`src/rtl/clock_div_multi.sv`:
```
// clock_div_multi: NUM_CH independent square-wave clock-enables derived from
// sys_clk. Each channel has a programmable half-period, a level enable and a
// registered one-cycle tick on every rising edge of its square wave. A global
// debug level speeds every counter up by DEBUG_STEP, and a sync strobe
// realigns the phase of all channels.
module clock_div_multi #(
   parameter int NUM_CH     = 4,
   parameter int CNT_W      = 26,
   parameter int RESET_HALF = 25000000,
   parameter int DEBUG_STEP = 10,
   parameter int CH_W       = 2
) (
   input  logic              sys_clk,
   input  logic              reset_n,
   input  logic              debug_signal,
   input  logic [NUM_CH-1:0] ch_en,
   input  logic              sync,
   input  logic              cfg_wr,
   input  logic [CH_W-1:0]   cfg_ch,
   input  logic [CNT_W-1:0]  cfg_half,
   output logic [NUM_CH-1:0] clk_out,
   output logic [NUM_CH-1:0] tick
);

   localparam logic [CNT_W-1:0] HALF_RST = CNT_W'(RESET_HALF);
   // Sums carry one extra bit so cnt+step never wraps before the compare.
   localparam logic [CNT_W:0]   STEP_DBG = (CNT_W+1)'(DEBUG_STEP);
   localparam logic [CNT_W:0]   STEP_ONE = (CNT_W+1)'(1);

   logic [CNT_W-1:0]  half_q [NUM_CH];
   logic [CNT_W-1:0]  half_d [NUM_CH];
   logic [CNT_W-1:0]  cnt_q  [NUM_CH];
   logic [CNT_W-1:0]  cnt_d  [NUM_CH];
   logic [CNT_W:0]    sum_w  [NUM_CH];
   logic [NUM_CH-1:0] clk_q;
   logic [NUM_CH-1:0] clk_d;
   logic [NUM_CH-1:0] tick_q;
   logic [NUM_CH-1:0] tick_d;
   logic [CNT_W:0]    step_w;

   // Per-cycle increment; a debug change simply alters the next increment.
   always_comb begin
      step_w = debug_signal ? STEP_DBG : STEP_ONE;
   end

   // Half-period registers; out-of-range channel indices match no channel
   // and are therefore ignored. A write does not disturb cnt or the phase.
   always_comb begin
      for (int i = 0; i < NUM_CH; i++) begin
         half_d[i] = half_q[i];
         if (cfg_wr && (cfg_ch == CH_W'(i))) begin
            half_d[i] = cfg_half;
         end
      end
   end

   // Per-channel counter and square wave, priority sync > disable > parked
   // (half==0) > counting. Compare is >= so a half shrunk below the running
   // count toggles on the next cycle instead of wrapping the counter.
   always_comb begin
      for (int i = 0; i < NUM_CH; i++) begin
         sum_w[i] = {1'b0, cnt_q[i]} + step_w;
         cnt_d[i] = cnt_q[i];
         clk_d[i] = clk_q[i];
         if (sync) begin
            cnt_d[i] = '0;
            clk_d[i] = 1'b0;
         end else if (!ch_en[i] || (half_q[i] == '0)) begin
            cnt_d[i] = '0;
            clk_d[i] = 1'b0;
         end else if (sum_w[i] >= {1'b0, half_q[i]}) begin
            cnt_d[i] = '0;
            clk_d[i] = ~clk_q[i];
         end else begin
            cnt_d[i] = sum_w[i][CNT_W-1:0];
         end
      end
   end

   // Tick marks the cycle in which the registered wave first reads high.
   always_comb begin
      tick_d = clk_d & ~clk_q;
   end

   // State registers; reset restores the power-on half-period as well.
   always_ff @(posedge sys_clk or negedge reset_n) begin
      if (!reset_n) begin
         for (int i = 0; i < NUM_CH; i++) begin
            half_q[i] <= HALF_RST;
            cnt_q[i]  <= '0;
         end
         clk_q  <= '0;
         tick_q <= '0;
      end else begin
         for (int i = 0; i < NUM_CH; i++) begin
            half_q[i] <= half_d[i];
            cnt_q[i]  <= cnt_d[i];
         end
         clk_q  <= clk_d;
         tick_q <= tick_d;
      end
   end

   assign clk_out = clk_q;
   assign tick    = tick_q;

endmodule

```
`config.mk`:
```
export PLATFORM = asap7
export DESIGN_NAME = clock_div_multi
export DESIGN_NICKNAME = d
export VERILOG_FILES = /design/src/rtl/clock_div_multi.sv
export SDC_FILE = /design/constraint.sdc
export NUM_CORES = 1
export LEC_CHECK = 0
export BUFFER_PORTS_ARGS = -buffer_cell BUFx2_ASAP7_75t_R
export CORE_ASPECT_RATIO = 0.5
export CORE_UTILIZATION = 45
export CORNER = WC
export CTS_CLUSTER_SIZE = 14
export DETAILED_ROUTE_END_ITERATION = 10
export GPL_ROUTABILITY_DRIVEN = 1
export GPL_TIMING_DRIVEN = 0
export PLACE_DENSITY = 0.66
export SLEW_MARGIN = 40
export SYNTH_ARGS = -nofsm -noshare
export SYNTH_HDL_FRONTEND = slang
export SYNTH_SLANG_ARGS = --single-unit
```
`constraint.sdc`:
```
# times in ps, capacitances in fF
create_clock -name sys_clk -period 2310 [get_ports sys_clk]
set_clock_uncertainty 10 [all_clocks]
set_input_delay 115.5 -clock sys_clk [delete_from_list [all_inputs] [get_ports sys_clk]]
set_output_delay 115.5 -clock sys_clk [all_outputs]
set_load 0.5 [all_outputs]
```
Yosys cells after proc, flatten, opt, wreduce, memory -nomap -nowiden --
Cells that the tools add are included.
Cells by class: add/subtract/negate cells 4, multipliers 0, div/mod/pow operators 0, order comparisons 4, eq/ne operators 3, shift-type cells 0, muxes and demuxes 25, bitwise logic cells 6, reductions and logical operators 17
Operator list (number):
- $mux W26 | 12
- $add A26 B4 Y27 | 4
- $ge A27 B26 Y1 | 4
- $logic_not A26 Y1 | 4
- $mux W1 | 12
- $and A4 B4 Y4 | 1
- $eq A2 B2 Y1 const B | 2
- $logic_and A1 B1 Y1 | 4
- $logic_not A1 Y1 | 4
- $logic_or A1 B1 Y1 | 4
- $mux W4 | 1
- $not A1 Y1 | 4
- $not A4 Y4 | 1
- $eq A2 B1 Y1 const B | 1
- $logic_not A2 Y1 | 1
Word-level totals: flip-flop bits (word level) 216, latch bits 0, RAM bits 0, ROM bits 0, bits of input ports 37, output and inout bits 8, word-level logic and storage cells 69, memories kept 0

Logic depth before layout (Yosys ltp) --
Gate-level depths: netlist of run 1.
depth in word-level cells 7, depth in mapped cells 15, depth with buffers taken out 11

Worst setup path after synthesis of run 1 --
Ideal clock, no wire load.
path type register -> register, start reg cnt_q[83] in the netlist's numbering, end reg cnt_q[99] in the netlist's numbering, arrival time 822.9 ps, data required time 2264.8 ps, setup slack 1441.9 ps, cell stages (with the launch flop) 16, buffers on the path 4, clock period less this slack 868.1 ps, cells stage by stage DFFASRHQNx1 > OR5x1 > BUFx3 > OR3x1 > OR3x1 > BUFx6f > OR4x1 > BUFx6f > AO32x1 > OA211x2 > AO221x1 > AO211x2 > OA211x2 > NOR2x2 > BUFx6f > AND3x2
RTL lines:
- start, declared | line 32 | logic [CNT_W-1:0] cnt_q [NUM_CH];
- start signal, assigned by index | line 97 | cnt_q[i] <= cnt_d[i];

==> impl_metrics.env, run 1 <==
export IMPL_ys_seq_area_frac=0.415
export IMPL_grt_use_total=0.0992
export IMPL_pwr_density_cell_mw_per_mm2=904
export IMPL_r2r_slack_ps=1373
export IMPL_cts_sinks=216
export IMPL_antennaDiodeCount=0
export IMPL_hp_class="primary input to asynchronous set/reset pin"
export IMPL_cp_start_kind="flop"
export IMPL_ir_drop_uv=499
export IMPL_drv_slew=0
export IMPL_grt_pass1_vias=12900
export IMPL_netlist_instances=1354
export IMPL_initial_core_util=0.458
export IMPL_cts_resized=0
export IMPL_pin_count=45
export IMPL_synth_seq_cells=216
export IMPL_cts_buffers=19
export IMPL_grt_setup_unrepaired="false"
export IMPL_finalSetupTns_ps=0
export IMPL_htreeDepth=1
export IMPL_required_ps=2415
export IMPL_cts_tree="done"
export IMPL_wl_per_cell_um=2.50
export IMPL_pwr_share_seq=0.405
export IMPL_status="finished clean"
export IMPL_drive_gt1_frac=0.311
export IMPL_first_pass_iters=4
export IMPL_via_per_inst=8.08
export IMPL_synthArstFlopShare=1.00
export IMPL_io_buffers=44
export IMPL_grt_pass1_wl_mm=6.83
export IMPL_path_class="flop to flop"
export IMPL_ys_flop_type="DFFASRHQNx1"
export IMPL_layout_nets=1677
export IMPL_cellLeakagePower_nw=2290
export IMPL_routed_wl_mm=4.44
export IMPL_p_switching_mw=0.0636
export IMPL_slowest_stage="DFFASRHQNx1"
export IMPL_synth_top_area_cell="DFFASRHQNx1"
export IMPL_hpwl_mm=3.34
export IMPL_setup_viol=0
export IMPL_ant_nets=0
export IMPL_fin_util=0.515
export IMPL_finalHoldViolations=0
export IMPL_crit_arrival_ps=1042
export IMPL_grt_max_degree=44
export IMPL_ys_top_cells_by_area="DFFASRHQNx1 (42%), AO21x1 (6.7%), XOR2x2 (5.5%), NOR2x1 (5.2%), AND2x2 (4.9%)"
export IMPL_switching_share=0.317
export IMPL_clock_path_buffers=3
export IMPL_drc=0
export IMPL_wl_m2_mm=1.68
export IMPL_max_slew_margin=0.639
export IMPL_clockRootBuffer="BUFx8"
export IMPL_finalCriticalPeriod_ps=937
export IMPL_gp_congestion=0.595
export IMPL_tightest_slew_ps=116
export IMPL_rows=54
export IMPL_crit_chain="OR4x1 -> OR4x1 -> OR3x1 -> OR5x1 -> XNOR2x2 -> XNOR2x2 -> AND5x1 -> AND4x1 -> AO21x1 -> NOR2x1 -> BUFx2 -> AND2x2"
export IMPL_crit_path_end_kind="flop"
export IMPL_yosysUniqueCellTypes=41
export IMPL_cap_violations=0
export IMPL_rr_worst_depth=12
export IMPL_dr_wl_m3_mm=2.17
export IMPL_overflow=0
export IMPL_crit_reg2reg_launch="cnt_q[5]$_DFF_PN0_"
export IMPL_worstSkewPairLatency_ps=126
export IMPL_fin_crit_sh=0.406
export IMPL_die_area_sq_um=531
export IMPL_dr_total_vias=14300
export IMPL_final_cell_mix="DFFASRHQNx1 (216), TIEHIx1 (216), AO21x1 (150), NOR2x1 (117), AND2x2 (110)"
export IMPL_clock_power_share=0.366
export IMPL_die_h_um=16.8
export IMPL_ys_warn_count=1
export IMPL_dr_first_iter_drc_count=375
export IMPL_clk_pin_slew_worst_paths_ps=19
export IMPL_internal_power_mw=0.135
export IMPL_worst_path_largest_cell_delay_ps=120
export IMPL_synth_top_area_share=0.415
export IMPL_die_width_um=31.6
export IMPL_core_area_sq_um=431
export IMPL_max_freq_ghz=1.07
export IMPL_m4WireLength_um=483
export IMPL_avgSynthCellArea_sq_um=0.146
export IMPL_r2r_end="cnt_q[3]$_DFF_PN0_"
export IMPL_synth_area_sq_um=197
export IMPL_syn_to_final_growth_pct=12.6
export IMPL_combPwrFrac=0.230
export IMPL_crit_fanout=10
[power groups by stage]
stage	Combinational [mW]	Clock [mW]	Sequential, mW
final	0.0460	0.0734	0.0812
after CTS	0.0458	0.0744	0.0810
after floorplan	0.0376	0	0.0795
after global placement	0.0438	0	0.0821
after global routing	0.0481	0.0773	0.0818
after detailed placement	0.0456	0	0.0820
[worst max-delay path by stage]
stage | startpoint | to | slack, ps | cells past startpoint
after floorplan | cnt_q[83]$_DFF_PN0_ | cnt_q[99]$_DFF_PN0_ | 1442 | 15
after global placement | reset_n | half_q[99]$_DFFE_PN1P_ | 1235 | 1
after detailed placement | debug_signal | cnt_q[20]$_DFF_PN0_ | 1328 | 16
after CTS | cnt_q[83]$_DFF_PN0_ | cnt_q[78]$_DFF_PN0_ | 1380 | 15
after global routing | cnt_q[5]$_DFF_PN0_ | cnt_q[3]$_DFF_PN0_ | 1355 | 12
final | cnt_q[5]$_DFF_PN0_ | cnt_q[3]$_DFF_PN0_ | 1373 | 12
[cells in the mapped netlist, drive strengths merged (30+ instances only)]
| master | number |
|---|---|
| INV | 86 |
| DFFASRHQN | 216 |
| XOR2 | 67 |
| OR4 | 30 |
| OA211 | 30 |
| OAI21 | 32 |
| AND2 | 110 |
| BUF | 55 |
| NOR2 | 118 |
| OR3 | 64 |
| XNOR2 | 48 |
| OA21 | 41 |
| AND3 | 51 |
| NAND2 | 36 |
| OR2 | 36 |
| AO21 | 150 |
[critical path, delay by kind of cell (launching register included)]
family                    cells  cell delay, ps
AOI/OAI and AO/OA             1              62
xor gates and xnor gates      2              97
DFF                           1             120
and+or+nand+nor               8             562
buffers and inverters         1              69
[flip-flops by register name (all words and copies together), names as in the netlist]
signal	cells
clk_out	4
cnt_q	104
half_q	104
tick	4
[per-layer routing]
metal	part of all wire	vias to the layer above	global-route usage
M1	-	5150	-
M2	0.38	8206	0.243
M3	0.49	893	0.201
M4	0.11	91	0.0240
M5	0.022	2	0.0151
M6	0.00045	0	0
M7	0	-	0
[through the flow]
stage / hold WS, ps / total power [mW] / area (sq um) / setup WS [ps] / cells
2_1_floorplan: 62.7 / 0.117 / 207 / 1442 / 1569
3_3_place_gp: 96.6 / 0.126 / 214 / 1235 / 1749
3_5_place_dp: 97.3 / 0.128 / 216 / 1328 / 1754
4_1_cts: 7.70 / 0.201 / 222 / 1380 / 1776
5_1_grt: 2.63 / 0.207 / 222 / 1355 / 1776
6_report: 7.63 / 0.201 / 222 / 1373 / 1776
[cells by family after synthesis]
logic type	Yosys count	synth area share
xor gates and xnor gates	115	0.0936
and+or+nand+nor	520	0.246
AOI/OAI and AO/OA	343	0.192
adders and majority gates	18	0.0120
buffers and inverters	141	0.0407
other	1	0.000222
DFF	216	0.415
[area by class of cell]
type                    count  area, sq um
fillers                  2176          209
clock buffers              19         5.66
tie cells                 216         9.45
inverters                  86         3.76
plain buffers              55         4.26
clock inverters             2        0.467
flip-flops and latches    216         81.9
multi-input cells         996          107
repair buffers             50         5.34
well taps                 136         3.97
[timing repair]
| action | in CTS | in global routing |
|---|---|---|
| hold buffers | 1 | 0 |
| setup buffers | 0 | 0 |
| setup endpoints to repair | 0 | 0 |
| endpoints found under the hold margin | 32 | 0 |
No activity file was read; power rests on OpenSTA's default activity.
==> run 2: changes to the inputs <==
PLACE_DENSITY = 0.68   (was 0.66)
clock period = 750 ps   (was 2310 ps; I/O delays follow)
==> impl_metrics.env, run 2 (synthesis results as in run 1) <==
export IMPL_rr_worst_depth=14
export IMPL_crit_fanout=9
export IMPL_max_slew_margin=0.689
export IMPL_grt_use_total=0.107
export IMPL_syn_to_final_growth_pct=23.8
export IMPL_first_pass_iters=4
export IMPL_rows=54
export IMPL_status="complete, but fails checks"
export IMPL_die_width_um=31.6
export IMPL_reg_top3="cnt_q (104), half_q (104)"
export IMPL_path_class="flop to flop"
export IMPL_cts_buffers=19
export IMPL_antennaDiodeCount=0
export IMPL_worstSkewPairLatency_ps=128
export IMPL_cp_start_kind="flop"
export IMPL_setup_viol=106
export IMPL_via_per_inst=7.79
export IMPL_hp_start="cfg_half[0]"
export IMPL_overflow=0
export IMPL_routed_wl_mm=4.76
export IMPL_cellLeakagePower_nw=2810
export IMPL_drc=0
export IMPL_pin_count=45
export IMPL_placed_area_sq_um=219
export IMPL_clockRootBuffer="BUFx8"
export IMPL_io_buffers=44
export IMPL_cts_tree="done"
export IMPL_hpwl_mm=3.31
export IMPL_whs_endpoint="half_q[26]$_DFFE_PN0P_"
export IMPL_hp_class="primary input to flop"
export IMPL_finalPower_mw=0.629
export IMPL_num_fill_cells=2066
export IMPL_violations="negative setup slack"
export IMPL_htreeDepth=1
export IMPL_required_ps=832
export IMPL_wl_per_cell_um=2.40
export IMPL_layout_commonest_cell="BUFx2"
export IMPL_die_h_um=16.8
export IMPL_finalHoldViolations=0
export IMPL_grt_max_degree=39
export IMPL_finalCriticalPeriod_ps=808
export IMPL_cts_sinks=216
export IMPL_fin_ws_ps=-57.8
export IMPL_layout_nets=1887
export IMPL_final_cell_mix="BUFx2 (249), DFFASRHQNx1 (216), TIEHIx1 (216), AO21x1 (149), NOR2x1 (115)"
export IMPL_dr_first_iter_drc_count=501
export IMPL_grt_setup_unrepaired="true"
export IMPL_dr_total_vias=15500
export IMPL_grt_pass1_vias=14000
export IMPL_holdWs_ps=3.54
export IMPL_drv_slew=0
export IMPL_initial_core_util=0.458
export IMPL_fin_crit_sh=1.08
export IMPL_min_path_cells=4
export IMPL_ant_nets=0
export IMPL_ir_drop_uv=1570
export IMPL_drive_gt1_frac=0.394
export IMPL_fin_area_sq_um=244
export IMPL_cap_violations=0
export IMPL_r2r_slack_ps=-58
export IMPL_crit_reg2reg_launch="cnt_q[79]$_DFF_PN0_"
export IMPL_crit_arrival_ps=890
export IMPL_fin_util=0.567
export IMPL_max_freq_ghz=1.24
export IMPL_pwr_density_cell_mw_per_mm2=2580
export IMPL_clock_path_buffers=3
export IMPL_die_area_sq_um=531
export IMPL_crit_path_end_kind="flop"
export IMPL_core_area_sq_um=431
export IMPL_clk_pin_slew_worst_paths_ps=19
export IMPL_tightest_slew_ps=99.5
export IMPL_grt_pass1_wl_mm=7.34
export IMPL_r2r_end="cnt_q[101]$_DFF_PN0_"
export IMPL_gp_congestion=0.584
run 2: final cells by class:
type	instances	area, sq um	area share
clock buffers	19	5.66	0.0232
inverters	86	3.76	0.0154
tie cells	216	9.45	0.0387
flip-flops and latches	216	81.9	0.336
plain buffers	48	4.49	0.0184
repair buffers	265	22.7	0.0929
multi-input cells	998	112	0.458
clock inverters	2	0.467	0.00191
well taps	136	3.97	0.0163
run 2: how the worst max path moves through the flow:
| stage | to | from | cells after the start | slack [ps] |
|---|---|---|---|---|
| global route | cnt_q[101]$_DFF_PN0_ | cnt_q[80]$_DFF_PN0_ | 14 | -79 |
| floorplan | cnt_q[99]$_DFF_PN0_ | cnt_q[84]$_DFF_PN0_ | 15 | -103 |
| detailed placement | cnt_q[82]$_DFF_PN0_ | cnt_q[83]$_DFF_PN0_ | 15 | -155 |
| finish | cnt_q[101]$_DFF_PN0_ | cnt_q[79]$_DFF_PN0_ | 14 | -58 |
| CTS | cnt_q[102]$_DFF_PN0_ | cnt_q[83]$_DFF_PN0_ | 15 | -83 |
| global placement | half_q[45]$_DFFE_PN1P_ | reset_n | 1 | -246 |
run 2: routing by layer:
layer | wire (um) | global-route usage | up-vias
M3 | 2370 | 0.224 | 1093
M5 | 89 | 0.0127 | 6
M7 | 0 | 0 | -
M6 | 4 | 0 | 0
M4 | 598 | 0.0238 | 113
M2 | 1700 | 0.257 | 8694
M1 | - | - | 5572
run 2: power breakdown:
group          leakage [nW]  switching (mW)  internal (mW)
clock                   128           0.100          0.126
combinational          2240          0.0663         0.0851
sequential              446          0.0349          0.213
total                  2810           0.202          0.424
run 2: repair_timing:
item	in CTS	in global routing
endpoints found under the setup margin	112	112
cloned	11	0
setup buffers	100	32
pin swaps	76	45
resized for setup	78	15
hold endpoints to repair	223	9
hold buffers	66	6
run 2: stage by stage:
step / setup WS, ps / TNS (ps) / cells
after global placement: -246 / -24670 / 1749
final: -57.8 / -3736 / 1986
after CTS: -82.6 / -4531 / 1950
after detailed placement: -155 / -10301 / 1755
after global routing: -79.0 / -5459 / 1986
after floorplan: -103 / -3968 / 1569
run 2: critical path, cell delays in order (launching register included):
cell and delay [ps]:
DFFASRHQNx1 91, BUFx6f 40, OA21x2 41, OA33x2 74, OR3x1 63, BUFx6f 37
OA31x2 39, AO32x1 52, OA211x2 55, AO221x1 51, AO211x2 35, OA211x2 67
NOR2x2 35, BUFx6f 39, AND3x2 41
==> run 3: changes to the inputs <==
MAX_ROUTING_LAYER = M5   (was default)
==> impl_metrics.env, run 3 (synthesis results as in run 1) <==
export IMPL_grt_max_degree=39
export IMPL_grt_pass1_wl_mm=7.35
export IMPL_worst_path_largest_cell_delay_ps=91
export IMPL_fin_crit_sh=1.08
export IMPL_max_slew_margin=0.684
export IMPL_wl_per_cell_um=2.40
export IMPL_reg_top3="cnt_q (104), half_q (104)"
export IMPL_gp_congestion=0.651
export IMPL_first_pass_iters=4
export IMPL_slowest_stage="DFFASRHQNx1"
export IMPL_violations="negative setup slack"
export IMPL_clockRootBuffer="BUFx8"
export IMPL_clock_power_share=0.361
export IMPL_initial_core_util=0.458
export IMPL_ant_nets=0
export IMPL_fin_util=0.565
export IMPL_via_per_inst=7.79
export IMPL_internal_power_mw=0.424
export IMPL_hpwl_mm=3.31
export IMPL_cts_tree="done"
export IMPL_die_area_sq_um=531
export IMPL_tightest_slew_ps=101
export IMPL_crit_fanout=10
export IMPL_num_fill_cells=2071
export IMPL_switching_share=0.320
export IMPL_max_freq_ghz=1.23
export IMPL_core_area_sq_um=431
export IMPL_routed_wl_mm=4.76
export IMPL_finalHoldViolations=0
export IMPL_layout_commonest_cell="BUFx2"
export IMPL_cap_violations=0
export IMPL_dr_first_iter_drc_count=480
export IMPL_final_cell_mix="BUFx2 (243), DFFASRHQNx1 (216), TIEHIx1 (216), AO21x1 (149), NOR2x1 (115)"
export IMPL_syn_to_final_growth_pct=23.5
export IMPL_cp_common_cell="BUFx6f"
export IMPL_path_delay_family="compound AO/OA/AOI/OAI gates"
export IMPL_grt_pass1_vias=14000
export IMPL_drv_slew=0
export IMPL_drive_gt1_frac=0.391
export IMPL_pin_count=45
export IMPL_antennaDiodeCount=0
export IMPL_drc=0
export IMPL_worstSkewPairLatency_ps=128
export IMPL_status="complete, but fails checks"
export IMPL_clock_path_buffers=3
export IMPL_finalCriticalPeriod_ps=813
export IMPL_io_buffers=44
export IMPL_dr_total_vias=15400
export IMPL_setup_viol=105
export IMPL_clk_pin_slew_worst_paths_ps=18
export IMPL_pwr_density_cell_mw_per_mm2=2580
export IMPL_crit_path_end_kind="flop"
export IMPL_cts_buffers=19
export IMPL_path_class="flop to flop"
export IMPL_crit_arrival_ps=894
export IMPL_cts_sinks=216
export IMPL_ir_drop_uv=1570
export IMPL_required_ps=831
export IMPL_cellLeakagePower_nw=2800
export IMPL_htreeDepth=1
export IMPL_r2r_slack_ps=-63
export IMPL_p_switching_mw=0.201
export IMPL_die_width_um=31.6
export IMPL_pwr_share_seq=0.395
export IMPL_die_h_um=16.8
export IMPL_path_buf_inv=3
export IMPL_layout_nets=1880
export IMPL_hp_class="primary input to flop"
export IMPL_cp_start_kind="flop"
export IMPL_crit_chain="BUFx6f -> OA21x2 -> OA33x2 -> BUFx6f -> OR3x1 -> OR3x1 -> AND2x4 -> MAJx2 -> AO221x1 -> AO211x2 -> OA211x2 -> NOR2x2 -> BUFx6f -> AND3x2"
export IMPL_rows=54
export IMPL_overflow=0
export IMPL_grt_setup_unrepaired="true"
export IMPL_combPwrFrac=0.244
export IMPL_grt_use_total=0.139
export IMPL_finalSetupTns_ps=-3998
export IMPL_fin_ws_ps=-62.9
export IMPL_pre_cts_ws_ps=-155
-- run 3: cell types whose count changed in the layout (fill, tap and decap cells not counted) --
cell | before | now
AND2x2 | 47 | 46
AND2x4 | 63 | 64
BUFx2 | 249 | 243
BUFx6f | 33 | 32
-- run 3: final timing paths --
path / startpoint / endpoint / cells past startpoint
worst max-delay path: cnt_q[79]$_DFF_PN0_ / cnt_q[102]$_DFF_PN0_ / 14
worst min-delay path: cfg_half[5] / half_q[57]$_DFFE_PN0P_ / 4
worst max register to register: cnt_q[79]$_DFF_PN0_ / cnt_q[102]$_DFF_PN0_ / 14
worst min register to register: clk_out[1]$_DFF_PN0_ / tick[1]$_DFF_PN0_ / 1
max in group asynchronous: reset_n / half_q[46]$_DFFE_PN1P_ / 9
min in group asynchronous: reset_n / cnt_q[12]$_DFF_PN0_ / 6
-- run 3: what timing repair did --
action	CTS	global route
resized for setup	78	16
hold buffers	67	5
cloned	11	0
setup buffers	100	25
hold endpoints to repair	223	7
pin swaps	76	53
setup endpoints to repair	112	112
-- run 3: worst register-to-register path, stage delays in order, from the launching register on --
cell and delay [ps]:
DFFASRHQNx1 91, BUFx6f 41, OA21x2 44, OA33x2 73, BUFx6f 37, OR3x1 66, OR3x1 69, AND2x4 41
MAJx2 41, AO221x1 46, AO211x2 35, OA211x2 67, NOR2x2 37, BUFx6f 40, AND3x2 41
-- run 3: per-layer routing --
metal  track usage  vias to the layer above  routed length, um
M6               -                        0                  0
M7               -                        -                  0
M1               -                     5558                  -
M2           0.254                     8613               1690
M5          0.0142                        0                101
M4          0.0270                      121                612
M3           0.223                     1128               2360
-- run 3: through the flow --
step	instances	hold WS [ps]	cell area [sq um]	power, mW
floorplan	1569	-15.3	210	0.359
global placement	1749	79.4	217	0.385
detailed placement	1755	35.4	219	0.390
CTS	1951	0.138	241	0.626
global route	1979	1.06	244	0.647
finish	1979	3.99	244	0.628
-- run 3: power by group through the flow --
stage	clock, mW	sequential (mW)	combinational (mW)
floorplan	0	0.244	0.114
global placement	0	0.251	0.134
detailed placement	0	0.251	0.139
CTS	0.228	0.247	0.150
global route	0.237	0.250	0.160
finish	0.226	0.248	0.153
-- run 3: cell type report --
cell class,instances,area [sq um],area share
Clock buffer,19,5.66,0.0232
Tie cell,216,9.45,0.0388
Clock inverter,2,0.467,0.00192
Buffer,48,4.49,0.0184
Multi-Input combinational cell,998,112,0.459
Tap cell,136,3.97,0.0163
Inverter,86,3.76,0.0154
Sequential cell,216,81.9,0.336
Timing Repair Buffer,258,22.1,0.0907
